===== src/rtl/norm_ctrl.sv =====
// -----------------------------------------------------------------------------
// norm_ctrl -- post-addition normalization controller.
//
// Accepts one unnormalized adder result at a time and left-normalizes it using
// the shift count predicted by an external leading-one predictor (LOP_nbit).
// The operand signs, mantissas and exponent difference are captured on accept
// and driven out on the lop_* ports; the LOP answer comes back on lop_shift
// and is sampled one cycle later.
//
// Optional feature macro: NORM_CORRECT_EN
//   defined   : a CORRECT state follows SHIFT and fixes a one-position LOP
//               under-prediction (result still has MSB clear).
//   undefined : SHIFT goes straight to DONE and the LOP count is taken as exact.
//
// Handshakes (valid/ready): a transfer happens on a rising clk edge where both
// valid and ready are high. in_ready is high only in IDLE; out_valid is high
// only in DONE, and all result outputs stay frozen there until out_ready.
//
// Ports
//   clk, n_rst            clock (rising edge) and asynchronous active-low reset
//   in_valid / in_ready   operation offer / controller idle
//   sign1, sign2          operand signs
//   op1, op2              aligned operand mantissas (MANT_W)
//   exp_diff              operand exponent difference (EXP_W)
//   mant_in, exp_in       unnormalized mantissa / exponent
//   lop_sign1..lop_exp_diff  registered drive to the external LOP
//   lop_shift             predicted left-shift count from the LOP (8 bits)
//   out_valid / out_ready result valid / consumer takes result
//   mant_out, exp_out     normalized mantissa / exponent
//   zero                  result mantissa is zero
//   uflow                 exponent clamped at zero during normalization
//   fsm_state             current FSM state encoding, for observation
// -----------------------------------------------------------------------------
module norm_ctrl #(
    parameter int MANT_W = 8,
    parameter int EXP_W  = 8
) (
    input  logic              clk,
    input  logic              n_rst,
    input  logic              in_valid,
    output logic              in_ready,
    input  logic              sign1,
    input  logic              sign2,
    input  logic [MANT_W-1:0] op1,
    input  logic [MANT_W-1:0] op2,
    input  logic [EXP_W-1:0]  exp_diff,
    input  logic [MANT_W-1:0] mant_in,
    input  logic [EXP_W-1:0]  exp_in,
    output logic              lop_sign1,
    output logic              lop_sign2,
    output logic [MANT_W-1:0] lop_op1,
    output logic [MANT_W-1:0] lop_op2,
    output logic [EXP_W-1:0]  lop_exp_diff,
    input  logic [7:0]        lop_shift,
    output logic              out_valid,
    input  logic              out_ready,
    output logic [MANT_W-1:0] mant_out,
    output logic [EXP_W-1:0]  exp_out,
    output logic              zero,
    output logic              uflow,
    output logic [2:0]        fsm_state
);

    // Width wide enough to compare a shift count against any exponent.
    localparam int CW = (EXP_W > 8) ? EXP_W : 8;

    typedef enum logic [2:0] {
        IDLE    = 3'd0,
        PREDICT = 3'd1,
        SHIFT   = 3'd2,
`ifdef NORM_CORRECT_EN
        CORRECT = 3'd3,
`endif
        DONE    = 3'd4
    } state_t;

    state_t            state;
    logic [MANT_W-1:0] mant_q;
    logic [EXP_W-1:0]  exp_q;
    logic [7:0]        shift_q;

    // Combinational helpers for the shift step.
    logic [7:0]        shift_sat;
    logic              clamp;
    logic [7:0]        shift_amt;
    logic [MANT_W-1:0] mant_shl;
    logic [EXP_W-1:0]  exp_sub;

    assign fsm_state = state;

    always_comb begin
        shift_sat = lop_shift;
        // A shift of MANT_W or more would clear the mantissa entirely.
        if (lop_shift > 8'(MANT_W - 1)) begin
            shift_sat = 8'(MANT_W - 1);
        end
        // If the exponent cannot absorb the full shift, shift only by exp
        // and pin the exponent at zero (underflow).
        clamp     = CW'(shift_q) > CW'(exp_q);
        shift_amt = clamp ? 8'(exp_q) : shift_q;
        mant_shl  = mant_q << shift_amt;
        exp_sub   = clamp ? '0 : (exp_q - EXP_W'(shift_q));
    end

    always_ff @(posedge clk or negedge n_rst) begin
        if (!n_rst) begin
            state        <= IDLE;
            in_ready     <= 1'b1;
            out_valid    <= 1'b0;
            mant_q       <= '0;
            exp_q        <= '0;
            shift_q      <= '0;
            mant_out     <= '0;
            exp_out      <= '0;
            zero         <= 1'b0;
            uflow        <= 1'b0;
            lop_sign1    <= 1'b0;
            lop_sign2    <= 1'b0;
            lop_op1      <= '0;
            lop_op2      <= '0;
            lop_exp_diff <= '0;
        end else begin
            case (state)
                IDLE: begin
                    if (in_valid) begin
                        lop_sign1    <= sign1;
                        lop_sign2    <= sign2;
                        lop_op1      <= op1;
                        lop_op2      <= op2;
                        lop_exp_diff <= exp_diff;
                        mant_q       <= mant_in;
                        exp_q        <= exp_in;
                        in_ready     <= 1'b0;
                        state        <= PREDICT;
                    end
                end

                PREDICT: begin
                    if (mant_q == '0) begin
                        mant_out  <= '0;
                        exp_out   <= '0;
                        zero      <= 1'b1;
                        uflow     <= 1'b0;
                        out_valid <= 1'b1;
                        state     <= DONE;
                    end else begin
                        // LOP has had a full cycle to settle on the lop_* drive.
                        shift_q <= shift_sat;
                        state   <= SHIFT;
                    end
                end

                SHIFT: begin
                    mant_q <= mant_shl;
                    exp_q  <= exp_sub;
                    if (clamp) begin
                        // Underflowed results are final; no correction step.
                        mant_out  <= mant_shl;
                        exp_out   <= '0;
                        zero      <= 1'b0;
                        uflow     <= 1'b1;
                        out_valid <= 1'b1;
                        state     <= DONE;
                    end else begin
`ifdef NORM_CORRECT_EN
                        state <= CORRECT;
`else
                        mant_out  <= mant_shl;
                        exp_out   <= exp_sub;
                        zero      <= 1'b0;
                        uflow     <= 1'b0;
                        out_valid <= 1'b1;
                        state     <= DONE;
`endif
                    end
                end

`ifdef NORM_CORRECT_EN
                CORRECT: begin
                    zero      <= 1'b0;
                    out_valid <= 1'b1;
                    state     <= DONE;
                    if (!mant_q[MANT_W-1] && (exp_q != '0)) begin
                        // LOP predicted one position short.
                        mant_out <= mant_q << 1;
                        exp_out  <= exp_q - EXP_W'(1);
                        uflow    <= 1'b0;
                    end else if (!mant_q[MANT_W-1]) begin
                        // Still unnormalized but exponent already at zero.
                        mant_out <= mant_q;
                        exp_out  <= exp_q;
                        uflow    <= 1'b1;
                    end else begin
                        mant_out <= mant_q;
                        exp_out  <= exp_q;
                        uflow    <= 1'b0;
                    end
                end
`endif

                DONE: begin
                    if (out_ready) begin
                        out_valid <= 1'b0;
                        in_ready  <= 1'b1;
                        state     <= IDLE;
                    end
                end

                default: begin
                    out_valid <= 1'b0;
                    in_ready  <= 1'b1;
                    state     <= IDLE;
                end
            endcase
        end
    end

endmodule


===== config.mk =====
export PLATFORM = asap7
export DESIGN_NAME = norm_ctrl
export DESIGN_NICKNAME = d
export VERILOG_FILES = /design/src/rtl/norm_ctrl.sv
export SDC_FILE = /design/constraint.sdc
export NUM_CORES = 1
export LEC_CHECK = 0
export ABC_AREA = 1
export BUFFER_PORTS_ARGS = -buffer_cell BUFx2_ASAP7_75t_R
export CAP_MARGIN = 20
export CORE_MARGIN = 0.5
export CORE_UTILIZATION = 30
export CORNER = WC
export DETAILED_ROUTE_END_ITERATION = 7
export PLACE_DENSITY = 0.62
export SYNTH_ARGS = -nofsm -noshare
export SYNTH_HDL_FRONTEND = slang
export SYNTH_SLANG_ARGS = --single-unit

===== constraint.sdc =====
# times in ps, capacitances in fF
create_clock -name clk -period 1090 [get_ports clk]
set_input_delay 272.5 -clock clk [delete_from_list [all_inputs] [get_ports clk]]
set_output_delay 272.5 -clock clk [all_outputs]
set_load 0.5 [all_outputs]

After elaboration in Yosys (flattened, before gate mapping)
Index checks and enable logic that the tools add are counted.
Operators by class
  mux-type cells: 25
  add/sub/neg operators: 1
  shifts and indexed selects: 1
  order comparisons: 2
  bitwise operators: 3
  equal/unequal tests: 6
  reduce and logical (&&, ||, !) cells: 12
Operators by type and width (number)
  8-bit one-hot mux with 2 select lines: 4
  8-bit two-way mux: 7
  3-bit one-hot mux with 4 select lines: 1
  2-bit AND reduction: 5
  3-bit two-way mux: 3
  8-bit by 3-bit > comparator with 1-bit output, second input constant: 1
  8-bit > comparator: 1
  8-bit logical NOT: 1
  8-bit by 8-bit << shifter with 8-bit output: 1
  8-bit subtractor: 1
  1-bit two-way mux: 6
  2-bit != test, second input constant: 3
  3-bit AND reduction: 2
  1-bit one-hot mux with 2 select lines: 2
  1-bit one-hot mux with 4 select lines: 1
  2-bit nonzero test: 2
  3-bit by 1-bit == test with 1-bit output, second input constant: 1
  3-bit by 2-bit == test with 1-bit output, second input constant: 1
  3-bit == test, second input constant: 1
  3-bit logical NOT: 1
  1-bit NOT: 3
  1-bit one-hot mux with 3 select lines: 1
  2-bit OR reduction: 1
Storage, ports and cells
  input bits: 54
  output and inout port bits: 49
  bits in registers: 73
  logic and storage cells: 65

Longest topological paths before layout
Gate-level depths: netlist of run 1.
  depth in word-level cells: 4
  mapped depth: 14
  depth with buffers taken out: 13

Worst setup path before layout of run 1
OpenSTA, ideal clock, no wires.
  path type: reg2reg
  start point: register exp_q[0]
  end point: register mant_q[7]
  library setup time: 36.8 ps
  arrival: 564.2 ps
  cell stages (with the launch flop): 15
  data required time: 1053.2 ps
  buffers on the path: 1
  clock period less this slack: 601.0 ps
  path slack: 489.0 ps
  path through: DFFASRHQNx1 -> INVx1 -> NOR2x1 -> FAx1 -> INVx1 -> AOI21x1 -> NOR2x2 -> NAND2x1 -> OAI21x1 -> BUFx5 -> OAI21x1 -> OAI21x1 -> NOR2x1 -> NOR2x1 -> AOI21x1
On the way
  cells in the longest elaborated chain, start to end: 4
Ends and longest elaborated chain
  start: declaration: line 79  | logic [EXP_W-1:0] exp_q;
  start signal: assignment: line 132  | exp_q <= exp_in;
  start signal: assignment: line 155  | exp_q <= exp_sub;
  8-bit > comparator: line 99  | clamp = CW'(shift_q) > CW'(exp_q);
  8-bit two-way mux (*): line 100  | shift_amt = clamp ? 8'(exp_q) : shift_q;
  8-bit by 8-bit << shifter with 8-bit output (*): line 101  | mant_shl = mant_q << shift_amt;
  8-bit one-hot mux with 2 select lines (*): line 123  | case (state)
  end signal: assignment: line 131  | mant_q <= mant_in;
  end signal: assignment: line 154  | mant_q <= mant_shl;
  end: declaration: line 78  | logic [MANT_W-1:0] mant_q;
Every way passes the cells marked *; elsewhere a longest branch is shown, timed or not.
A chain may end at the register's enable or synchronous reset.

Final worst setup path of run 1
Same ends and word-level chain as after synthesis.

==> results by group, run 1 <==
Finish
  – Fin nets: 600
  – Final core occ: 38.5%
  – Area growth from synthesis to layout: 25.7%
  – Final std cells w/o fill: 646
  – Share of layout cells above drive strength 1: 27.9%
  – # diodes: 0
  – Post-route cell area: 68.1 um^2

Logic synthesis
  – Syn Area/Cell: 0.144 um^2
  – Post-synthesis simple-gate area fraction: 16.9%
  – Dominant synthesized flop cell: DFFASRHQNx1
  – Syn Inst Count: 376
  – Leading area contributor after synthesis: DFFASRHQNx1
  – Adder-cell share of the synthesized area: 0.753%
  – Share of the synthesized area in the top cell type: 47.5%
  – Xor/xnor cell area share of the yosys netlist: 1.18%
  – Share of the yosys chip area belonging to registers: 47.5%
  – Synth top area cells: DFFASRHQNx1 (48%), OAI21x1 (11%), AOI21x1 (5.4%)
  – Post-synth top cells: DFFASRHQNx1 (68), INVx1 (60), OAI21x1 (50)
  – Syn. warnings: 1
  – Mapped Area: 54.2 um^2
  – Largest family of logic cells by synthesized area: compound AO/OA/AOI/OAI gates
  – Complex-gate fraction of the synthesized area: between 20% and 30%
  – Distinct cells, synth: 33
  – Flops & latches, synth: 68
  – Most frequent cell after synthesis: DFFASRHQNx1
  – Async SR Flop Fraction: 100%

Power and ir drop
  – Peak VDD IR: 0.000897 V
  – Leak pwr: 624 nW
  – Total power: approximately 0.33 mW
  – Power Dens Cells: 4840 nW/um^2

Route
  – Antenna-violating nets left: 0
  – Vias: 4000
  – Via/cell ratio: 6.19
  – Routed M2 length: 413 um
  – DR WL M4: 59 um
  – First-pass iteration count of the detailed router: 4
  – 1st-iter DRT viols: 53
  – M3 WL: 600 um
  – WL final: approximately 1200 um
  – WL/cell: 1.79 um
  – DRC: 0

Timing
  – Worst Setup Slack, final: 385 ps
  – Tcrit/Tclk final: 64.7%
  – Total negative slack: 0 ps
  – Tightest Pin Transition: between 200 and 250 ps
  – RSZ-0062 raised after global routing: false
  – Max Slew Vio Count: 0
  – Fmax: 1420 MHz
  – Setup Skew: roughly 6.5 ps
  – Slew Limit Headroom: between 20% and 30%
  – Setup violators final: 0
  – Final Critical Period: 705 ps
  – Final Hold Viols: 0
  – Worst hold slack: 82.3 ps

Floorplanning
  – Die area: 209 um^2
  – Initial Utilization: 30.6%
  – Die width: 14.4 um
  – FP Rows: 49
  – Core ar.: 177 um^2
  – Die Ht: 14.4 um
  – Io pins: 103

Critical path
  – Critical path cell sequence: INVx1 -> NOR2x1 -> FAx1 -> INVx1 -> AOI21x1 -> NOR2x2 -> NAND2x1 -> OAI21x1 -> INVx2 -> OAI21x1 -> AOI21x1 -> NOR2x1 -> AOI21x1
  – Crit-path slowest cell: DFFASRHQNx1
  – Worst EP required: 1151 ps
  – Crit. Startpoint: exp_q[0]$_DFFE_PN0P_
  – Critical path class: flop to flop
  – Reg-to-reg endpoint: mant_q[7]$_DFFE_PN0P_
  – Critical path data arrival time: 766 ps
  – CP peak stage delay: 132 ps
  – Reg2Reg Depth: 13
  – Crit-path max FO: 11
  – Family with the most delay on the worst path: compound AO/OA/AOI/OAI gates
  – Crit path launch type: flop
  – R2r setup slk: 385 ps
  – CP most frequent cell: AOI21x1
  – RR Startpoint: exp_q[0]$_DFFE_PN0P_
  – Critical path capture point type: flop
  – Buf/Inv on CP: 3

Place
  – Worst slack, placed: roughly 390 ps
  – DP Area: 66.5 um^2
  – Port buffer count: 102
  – DP HPWL: approximately 890 um
  – Placed cell count: 631
  – Placer congestion estimate: 0.536

Clock network
  – Clock Latency Late Sink: ~91 ps
  – Inserted Clock Buffers: 9
  – Num Clock Sinks: 68
  – Post-cts sizing count: 0
  – Clock Path Buffers: 2
  – Clock transition at the registers of the reported paths: about 33 ps
  – H-tree depth: 3
  – CTS tree: done
  – Hold_buf cts: 0
  – Number of setup buffers added after CTS: 0
  – Root buf cell: BUFx4

Run status
  – Outcome: completed

Flow run
  – Max cap viols: 0

Min path
  – Hold wc startpoint: mant_out[0]$_DFFE_PN0P_
  – Worst Hold Class: flop to flop
  – Sink of the worst hold path: mant_out[0]$_DFFE_PN0P_
  – Worst hold path cell count: 1

Global routing
  – Largest net degree at the start of global routing: 46
  – Vias in the first global route: 4003
  – Global-route wire length before repair: 1870 um
  – Total grt overflow: 0
  – Total GRT Usage: 7.02%
layer usage:
metal | GRT usage (%) | part of all wire (%) | up-vias
M1 | - | - | 1496
M6 | 0 | 0 | 0
M4 | 1.79 | 5.1 | 107
M2 | 14.4 | 36 | 2204
M3 | 14.7 | 52 | 193
M5 | 3.44 | 7.2 | 0
M7 | 0 | 0 | -
how the worst max path moves through the flow:
| stage | end | slack, ps | cells after the start |
|---|---|---|---|
| finish | mant_q[7]$_DFFE_PN0P_ | 385 | 13 |
| global route | mant_q[3]$_DFFE_PN0P_ | 352 | 12 |
| CTS | mant_q[7]$_DFFE_PN0P_ | 389 | 13 |
| detailed placement | mant_q[1]$_DFFE_PN0P_ | 388 | 6 |
| global placement | mant_q[3]$_DFFE_PN0P_ | 398 | 6 |
| floorplan | mant_q[7]$_DFFE_PN0P_ | 489 | 14 |
cell type report:
type                    count  area [um^2]
repair buffers            107         7.81
clock buffers              12         1.37
flip-flops and latches     68         25.8
well taps                  98         2.86
inverters                  67         3.09
tie cells                  68         2.97
fillers                   900          109
multi-input cells         223         24.0
clock inverters             3        0.248
report_power, final:
group	internal [mW]	switching (mW)	total [mW]	leakage, nW
registers	0.0957	0.0236	0.119	157
clock network	0.0187	0.0202	0.0389	27.2
logic	0.0745	0.0965	0.171	440
total	0.189	0.140	0.330	624
placed cells by master (no fill, tap or decap):
master | synthesis | routed
OA21x2 | 2 | 2
NAND3x2 | 1 | 1
NOR3x1 | 2 | 2
FAx1 | 2 | 2
XOR2x2 | 2 | 2
OR4x1 | 1 | 1
OR2x2 | 1 | 1
BUFx2 | 14 | 107
BUFx4 | 0 | 9
TIEHIx1 | 1 | 68
OAI22x1 | 1 | 1
NAND2x2 | 3 | 3
INVx4 | 0 | 2
AND3x1 | 32 | 32
INVx3 | 2 | 3
BUFx8 | 0 | 1
AOI22x1 | 12 | 12
DFFASRHQNx1 | 68 | 68
NOR2x2 | 4 | 4
AND4x1 | 1 | 1
XNOR2x2 | 2 | 2
AO21x1 | 32 | 32
OA211x2 | 1 | 1
BUFx3 | 1 | 1
NOR2x1 | 18 | 18
INVx2 | 5 | 7
NAND2x1 | 15 | 15
BUFx10 | 0 | 1
OR3x1 | 7 | 7
AND2x2 | 6 | 6
AND5x1 | 1 | 1
NAND3x1 | 2 | 2
INVx1 | 60 | 58
OAI21x1 | 50 | 50
AOI21x1 | 25 | 25
registers in the layout, indices dropped and copies added, names as in the netlist:
name          flops
exp_out           8
exp_q             8
lop_exp_diff      8
lop_op1           8
lop_op2           8
mant_out          8
mant_q            8
fsm_state         3
shift_q           3
in_ready          1
lop_sign1         1
lop_sign2         1
out_valid         1
uflow             1
zero              1
worst register-to-register path, delay by kind of cell, from the launching register on:
family                     cells  stage delay [ps]
buffers and inverters          3              152
and+or+nand+nor                4              140
AOI/OAI and AO/OA              5              196
adders and majority gates      1               57
DFF                            1              132
cells by family (layout without fill, tap and decap cells):
| kind of cell | count (synthesis) | after routing |
|---|---|---|
| other | 1 | 68 |
| AOI/OAI and AO/OA | 123 | 123 |
| buffers and inverters | 84 | 189 |
| and+or+nand+nor | 94 | 94 |
| DFF | 68 | 68 |
| xor gates and xnor gates | 4 | 4 |
| adders and majority gates | 2 | 2 |
Power figures use the tool's default switching activity.
==> run 2: changes to the inputs <==
ABC_AREA = 0   (was 1)
PLACE_DENSITY = 0.64   (was 0.62)
clock period = 590 ps   (was 1090 ps; I/O delays follow)
==> results by group, run 2 <==
Timing
  – Fmax: 1740 MHz (+23%)
  – Setup violators final: 0 (unchanged)
  – Slew Limit Headroom: 29.6% (+1.6 points)
  – Total negative slack: 0 ps (unchanged)
  – Tcrit/Tclk final: 97.3% (+33 points)
  – Max Slew Vio Count: 0 (unchanged)
  – Tightest Pin Transition: 225 ps (-4.99 ps)
  – Final Hold Viols: 0 (unchanged)
  – Setup Skew: 6.77 ps (+0.259 ps)
  – RSZ-0062 raised after global routing: false
  – Final Critical Period: 574 ps (-131 ps)
  – Worst hold slack: 83.4 ps (+1.13 ps)

Critical path
  – Worst EP required: 673 ps (-478 ps)
  – Buf/Inv on CP: 2 (-1)
  – Crit-path max FO: 6 (-5)
  – Critical path cell sequence: INVx1 -> FAx1 -> BUFx2 -> MAJx2 -> OR3x2 -> AO21x2 -> OA211x2 -> OA21x2 -> OA33x2
  – CP peak stage delay: 99 ps (-33 ps)
  – Family with the most delay on the worst path: compound AO/OA/AOI/OAI gates
  – Critical path class: flop to flop
  – Critical path capture point type: flop
  – Crit-path slowest cell: DFFASRHQNx1
  – Critical path data arrival time: 656 ps (-109 ps)
  – Crit path launch type: flop

Logic synthesis
  – Dominant synthesized flop cell: DFFASRHQNx1
  – Leading area contributor after synthesis: DFFASRHQNx1
  – Share of the synthesized area in the top cell type: 48.2% (+0.65 points)
  – Post-synth top cells: INVx1 (70), DFFASRHQNx1 (68), AO21x1 (45)
  – Synth top area cells: DFFASRHQNx1 (48%), AO21x1 (7.4%), AND2x2 (5.9%)
  – Syn Inst Count: 382 (+1.6%)
  – Syn Area/Cell: 0.140 um^2 (-2.9%)
  – Share of the yosys chip area belonging to registers: 48.2% (+0.65 points)
  – Syn. warnings: 1 (unchanged)
  – Distinct cells, synth: 37 (+12%)
  – Most frequent cell after synthesis: INVx1
  – Flops & latches, synth: 68 (unchanged)
  – Async SR Flop Fraction: 100% (unchanged)
  – Mapped Area: 53.5 um^2 (-1.3%)

Route
  – Vias: 4108 (+2.7%)
  – M3 WL: 541 um (-9.8%)
  – WL/cell: 1.71 um (-4.3%)
  – 1st-iter DRT viols: 93 (+75%)
  – Via/cell ratio: 6.23 (+0.67%)
  – DR WL M4: 106 um (+80%)
  – Antenna-violating nets left: 0 (unchanged)
  – First-pass iteration count of the detailed router: 3 (-1)
  – DRC: 0 (unchanged)
  – WL final: 1130 um (-2.3%)
  – Routed M2 length: 424 um (+2.7%)

Clock network
  – Clock Latency Late Sink: 92 ps (about the same)
  – CTS tree: done
  – Num Clock Sinks: 68 (unchanged)
  – Inserted Clock Buffers: 9 (unchanged)
  – H-tree depth: 3 (unchanged)
  – Clock transition at the registers of the reported paths: 33 ps (about the same)
  – Clock Path Buffers: 2 (unchanged)
  – Root buf cell: BUFx4

Floorplanning
  – Die Ht: 14.4 um (-0.63%)
  – Die area: 206 um^2 (-1.3%)
  – FP Rows: 49 (unchanged)
  – Core ar.: 176 um^2 (-0.81%)
  – Io pins: 103 (unchanged)
  – Die width: 14.4 um (-0.63%)
  – Initial Utilization: 30.4% (-0.17 points)

Place
  – Placer congestion estimate: 0.558 (+4.2%)
  – DP HPWL: 861 um (-3.6%)
  – Port buffer count: 102 (unchanged)

Global routing
  – Total GRT Usage: 6.90% (-0.12 points)
  – Largest net degree at the start of global routing: 50 (+8.7%)
  – Global-route wire length before repair: 1830 um (-1.8%)
  – Vias in the first global route: 4002 (-0.025%)
  – Total grt overflow: 0 (unchanged)

Finish
  – Share of layout cells above drive strength 1: 39.0% (+11 points)
  – Final-layout fill cell count: 887 (-1.4%)
  – # diodes: 0 (unchanged)
  – Area growth from synthesis to layout: 27.6%
  – Commonest non-fill, non-tap cell in the layout: BUFx2
  – Fin nets: 613 (+2.2%)
  – Most frequent cells in the layout: BUFx2 (113), INVx1 (69), DFFASRHQNx1 (68), TIEHIx1 (68), AO21x1 (43)

Power and ir drop
  – Internal: 0.342 mW (+81%)
  – Peak VDD IR: 0.00159 V (+77%)
  – Logic pwr share: 50.3% (-1.7 points)
  – Power Dens Cells: 8010 nW/um^2 (+66%)
  – P_sw: 0.205 mW (+46%)
  – Clk pwr share: 13.7% (+1.9 points)
  – Sw Ratio: 37.4% (-5.1 points)
  – Register share of total power: 36.0% (-0.2 points)
  – Leak pwr: 701 nW (+12%)

Flow run
  – Max cap viols: 0 (unchanged)

Min path
  – Worst Hold Class: flop to flop

Run status
  – Outcome: completed
[run 2: cell count changes after synthesis, moves of 7 or more]
cell	change
INVx1	+10
AND3x1	-21
AO32x1	+7
AOI21x1	-24
NOR2x1	-8
OA21x2	+15
OAI21x1	-31
AND2x2	+30
AO21x1	+13
[run 2: cells by family after synthesis]
family	Yosys count	synth area share [%]
simple gates	96	16.4
xor+xnor	7	2.10
fa+ha+maj	4	1.25
flops	68	48.2
buf+inv	92	8.80
compound gates	114	23.2
other cells	1	0.0818
[run 2: per-layer routing]
metal / part of all wire, % / up-vias / GRT usage, %
M3: 48 / 288 / 13.5
M6: 0 / 0 / 0
M7: 0 / - / 0
M4: 9.4 / 75 / 2.13
M2: 38 / 2210 / 14.9
M5: 5.0 / 0 / 3.25
M1: - / 1535 / -
[run 2: area by class of cell]
type / instances / area, um^2 / area share, %
Inverter: 72 / 3.19 / 4.68
Clock buffer: 12 / 1.47 / 2.16
Multi-Input combinational cell: 221 / 23.1 / 33.8
Tie cell: 68 / 2.97 / 4.36
Tap cell: 98 / 2.86 / 4.19
Timing Repair Buffer: 117 / 8.70 / 12.8
Clock inverter: 3 / 0.233 / 0.342
Sequential cell: 68 / 25.8 / 37.8
[run 2: through the flow]
step / utilization [%] / area [um^2] / cells / worst slack [ps] / total power, mW
detailed placement: 37.7 / 66.2 / 641 / 8.34 / 0.473
finish: 38.8 / 68.3 / 659 / 16.1 / 0.547
CTS: 38.7 / 67.9 / 656 / 4.13 / 0.549
global placement: 37.7 / 66.2 / 641 / 24.6 / 0.469
floorplan: - / 56.4 / 449 / 14.5 / 0.410
global route: 38.8 / 68.3 / 659 / 2.22 / 0.572
[run 2: power groups by stage]
stage	clock network, mW	logic, mW	registers, mW
CTS	0.0772	0.274	0.197
global placement	0	0.270	0.199
global route	0.0811	0.291	0.200
floorplan	0	0.214	0.196
detailed placement	0	0.274	0.200
finish	0.0752	0.275	0.197
[run 2: path summary, 6_finish.rpt]
kind	startpoint	end	slack (ps)	cells after the start
worst max register to register	shift_q[1]$_DFFE_PN0P_	mant_q[5]$_DFFE_PN0P_	16	9
worst min register to register	exp_out[1]$_DFFE_PN0P_	exp_out[1]$_DFFE_PN0P_	83	1
max in group asynchronous	n_rst	exp_out[5]$_DFFE_PN0P_	363	2
worst max-delay path	shift_q[1]$_DFFE_PN0P_	mant_q[5]$_DFFE_PN0P_	16	9
worst min-delay path	exp_out[1]$_DFFE_PN0P_	exp_out[1]$_DFFE_PN0P_	83	1
min in group asynchronous	n_rst	lop_op2[7]$_DFFE_PN0P_	90	1
[run 2: timing repair]
item / 4_1_cts / 5_1_grt
setup buffers: 0 / 3
endpoints found under the setup margin: 0 / 7
hold buffers: 0 / 0
resized for setup: 0 / 3
==> run 3: changes to the inputs <==
RECOVER_POWER = 100   (was default)
==> results by group, run 3 (synthesized netlist as in run 2, its figures left out) <==
Critical path
  – CP peak stage delay: 99 ps (about the same)
  – Family with the most delay on the worst path: compound AO/OA/AOI/OAI gates
  – R2r setup slk: 18 ps (+2 ps)
  – Crit-path slowest cell: DFFASRHQNx1
  – Reg-to-reg endpoint: mant_q[5]$_DFFE_PN0P_
  – Crit-path max FO: 6 (unchanged)
  – Buf/Inv on CP: 2 (unchanged)
  – Crit path launch type: flop
  – Critical path cell sequence: INVx1 -> FAx1 -> BUFx2 -> MAJx2 -> OR3x2 -> AO21x2 -> OA211x2 -> OA21x2 -> OA33x2
  – Critical path class: flop to flop
  – Reg2Reg Depth: 9 (unchanged)
  – RR Startpoint: shift_q[1]$_DFFE_PN0P_
  – Critical path capture point type: flop
  – Worst EP required: 673 ps (about the same)
  – Critical path data arrival time: 655 ps (-2 ps)

Floorplanning
  – Die area: 206 um^2 (unchanged)
  – Initial Utilization: 30.4% (unchanged)
  – Die width: 14.4 um (unchanged)
  – Core ar.: 176 um^2 (unchanged)
  – Io pins: 103 (unchanged)
  – FP Rows: 49 (unchanged)
  – Die Ht: 14.4 um (unchanged)

Finish
  – Area growth from synthesis to layout: 27.3%
  – Fin nets: 613 (unchanged)
  – Commonest non-fill, non-tap cell in the layout: BUFx2
  – Post-route cell area: 68.1 um^2 (-0.23%)
  – Share of layout cells above drive strength 1: 38.7% (-0.36 points)
  – # diodes: 0 (unchanged)
  – Most frequent cells in the layout: BUFx2 (115), INVx1 (70), DFFASRHQNx1 (68), TIEHIx1 (68), AO21x1 (43)

Timing
  – Tcrit/Tclk final: 97.0% (-0.30 points)
  – RSZ-0062 raised after global routing: false
  – Max Slew Vio Count: 50 (+50)
  – Worst Setup Slack, final: 17.9 ps (+1.79 ps)
  – Final Hold Viols: 0 (unchanged)
  – Final Critical Period: 572 ps (-1.79 ps)
  – Total negative slack: 0 ps (unchanged)
  – Tightest Pin Transition: 325 ps (+100 ps)
  – Slew Limit Headroom: -1.66% (-31 points)
  – Setup Skew: 6.63 ps (-0.141 ps)
  – Worst hold slack: 83.4 ps (+0.00910 ps)
  – Fmax: 1750 MHz (+0.31%)
  – Setup violators final: 0 (unchanged)

Route
  – First-pass iteration count of the detailed router: 4 (+1)
  – Vias: 4128 (+0.49%)
  – Via/cell ratio: 6.26 (+0.49%)
  – 1st-iter DRT viols: 88 (-5.4%)
  – DRC: 0 (unchanged)
  – Antenna-violating nets left: 0 (unchanged)
  – WL/cell: 1.71 um (-0.18%)
  – WL final: 1130 um (-0.18%)

Clock network
  – H-tree depth: 3 (unchanged)
  – Root buf cell: BUFx4
  – Clock transition at the registers of the reported paths: 32 ps (about the same)
  – Clock Latency Late Sink: 92 ps (about the same)
  – Num Clock Sinks: 68 (unchanged)
  – Inserted Clock Buffers: 9 (unchanged)
  – CTS tree: done
  – Clock Path Buffers: 2 (unchanged)
  – Hold_buf cts: 0 (unchanged)

Global routing
  – Vias in the first global route: 4002 (unchanged)
  – Largest net degree at the start of global routing: 50 (unchanged)
  – Total grt overflow: 0 (unchanged)
  – Total GRT Usage: 6.90% (unchanged)
  – Global-route wire length before repair: 1830 um (unchanged)

Power and ir drop
  – Power Dens Cells: 8030 nW/um^2 (+0.19%)
  – Peak VDD IR: 0.00162 V (+2.4%)
  – Leak pwr: 697 nW (-0.52%)

Run status
  – Outcome: complete, but fails checks
  – Failing checks: slew limit

Min path
  – Worst hold path cell count: 1 (unchanged)
  – Hold wc startpoint: exp_out[1]$_DFFE_PN0P_
  – Worst Hold Class: flop to flop
  – Sink of the worst hold path: exp_out[1]$_DFFE_PN0P_

Place
  – Worst slack, placed: 8.34 ps (unchanged)
  – Placer congestion estimate: 0.558 (unchanged)
  – Port buffer count: 102 (unchanged)
  – DP HPWL: 861 um (unchanged)
  – DP Area: 66.2 um^2 (unchanged)

Flow run
  – Max cap viols: 0 (unchanged)
run 3: metal layers:
layer,GRT usage (%),vias up,routed length [um]
M1,-,1535,-
M2,14.9,2232,423
M3,13.5,281,542
M4,2.13,80,103
M5,3.25,0,57
M6,0,0,0
M7,0,-,0
run 3: through the flow:
step	utilization, %	std cells	total power, mW
4_1_cts	38.7	656	0.549
6_report	38.8	659	0.547
3_5_place_dp	37.7	641	0.473
2_1_floorplan	-	449	0.410
3_3_place_gp	37.7	641	0.469
5_1_grt	38.8	659	0.572
run 3: power by group:
group	internal (mW)	switching, mW	leakage, nW	total (mW)
combinational	0.138	0.136	512	0.275
clock	0.0376	0.0376	29.2	0.0752
sequential	0.166	0.0303	156	0.197
total	0.342	0.204	697	0.547
run 3: worst max-delay path by stage:
stage | from | end | depth (start not counted)
finish | shift_q[1]$_DFFE_PN0P_ | mant_q[5]$_DFFE_PN0P_ | 9
global route | shift_q[0]$_DFFE_PN0P_ | mant_q[5]$_DFFE_PN0P_ | 10
CTS | shift_q[0]$_DFFE_PN0P_ | mant_q[6]$_DFFE_PN0P_ | 10
detailed placement | shift_q[0]$_DFFE_PN0P_ | mant_q[6]$_DFFE_PN0P_ | 10
global placement | shift_q[0]$_DFFE_PN0P_ | mant_q[6]$_DFFE_PN0P_ | 10
floorplan | exp_q[0]$_DFFE_PN0P_ | mant_q[5]$_DFFE_PN0P_ | 10
run 3: what timing repair did:
item,4_1_cts,5_1_grt
setup endpoints to repair,0,7
gates resized for setup,0,3
setup buffers,0,3
run 3: area by class of cell:
cell class / count / area, um^2
fillers: 888 / 108
flip-flops and latches: 68 / 25.8
multi-input cells: 221 / 23.0
repair buffers: 117 / 8.62
inverters: 72 / 3.18
tie cells: 68 / 2.97
well taps: 98 / 2.86
clock buffers: 12 / 1.47
clock inverters: 3 / 0.233
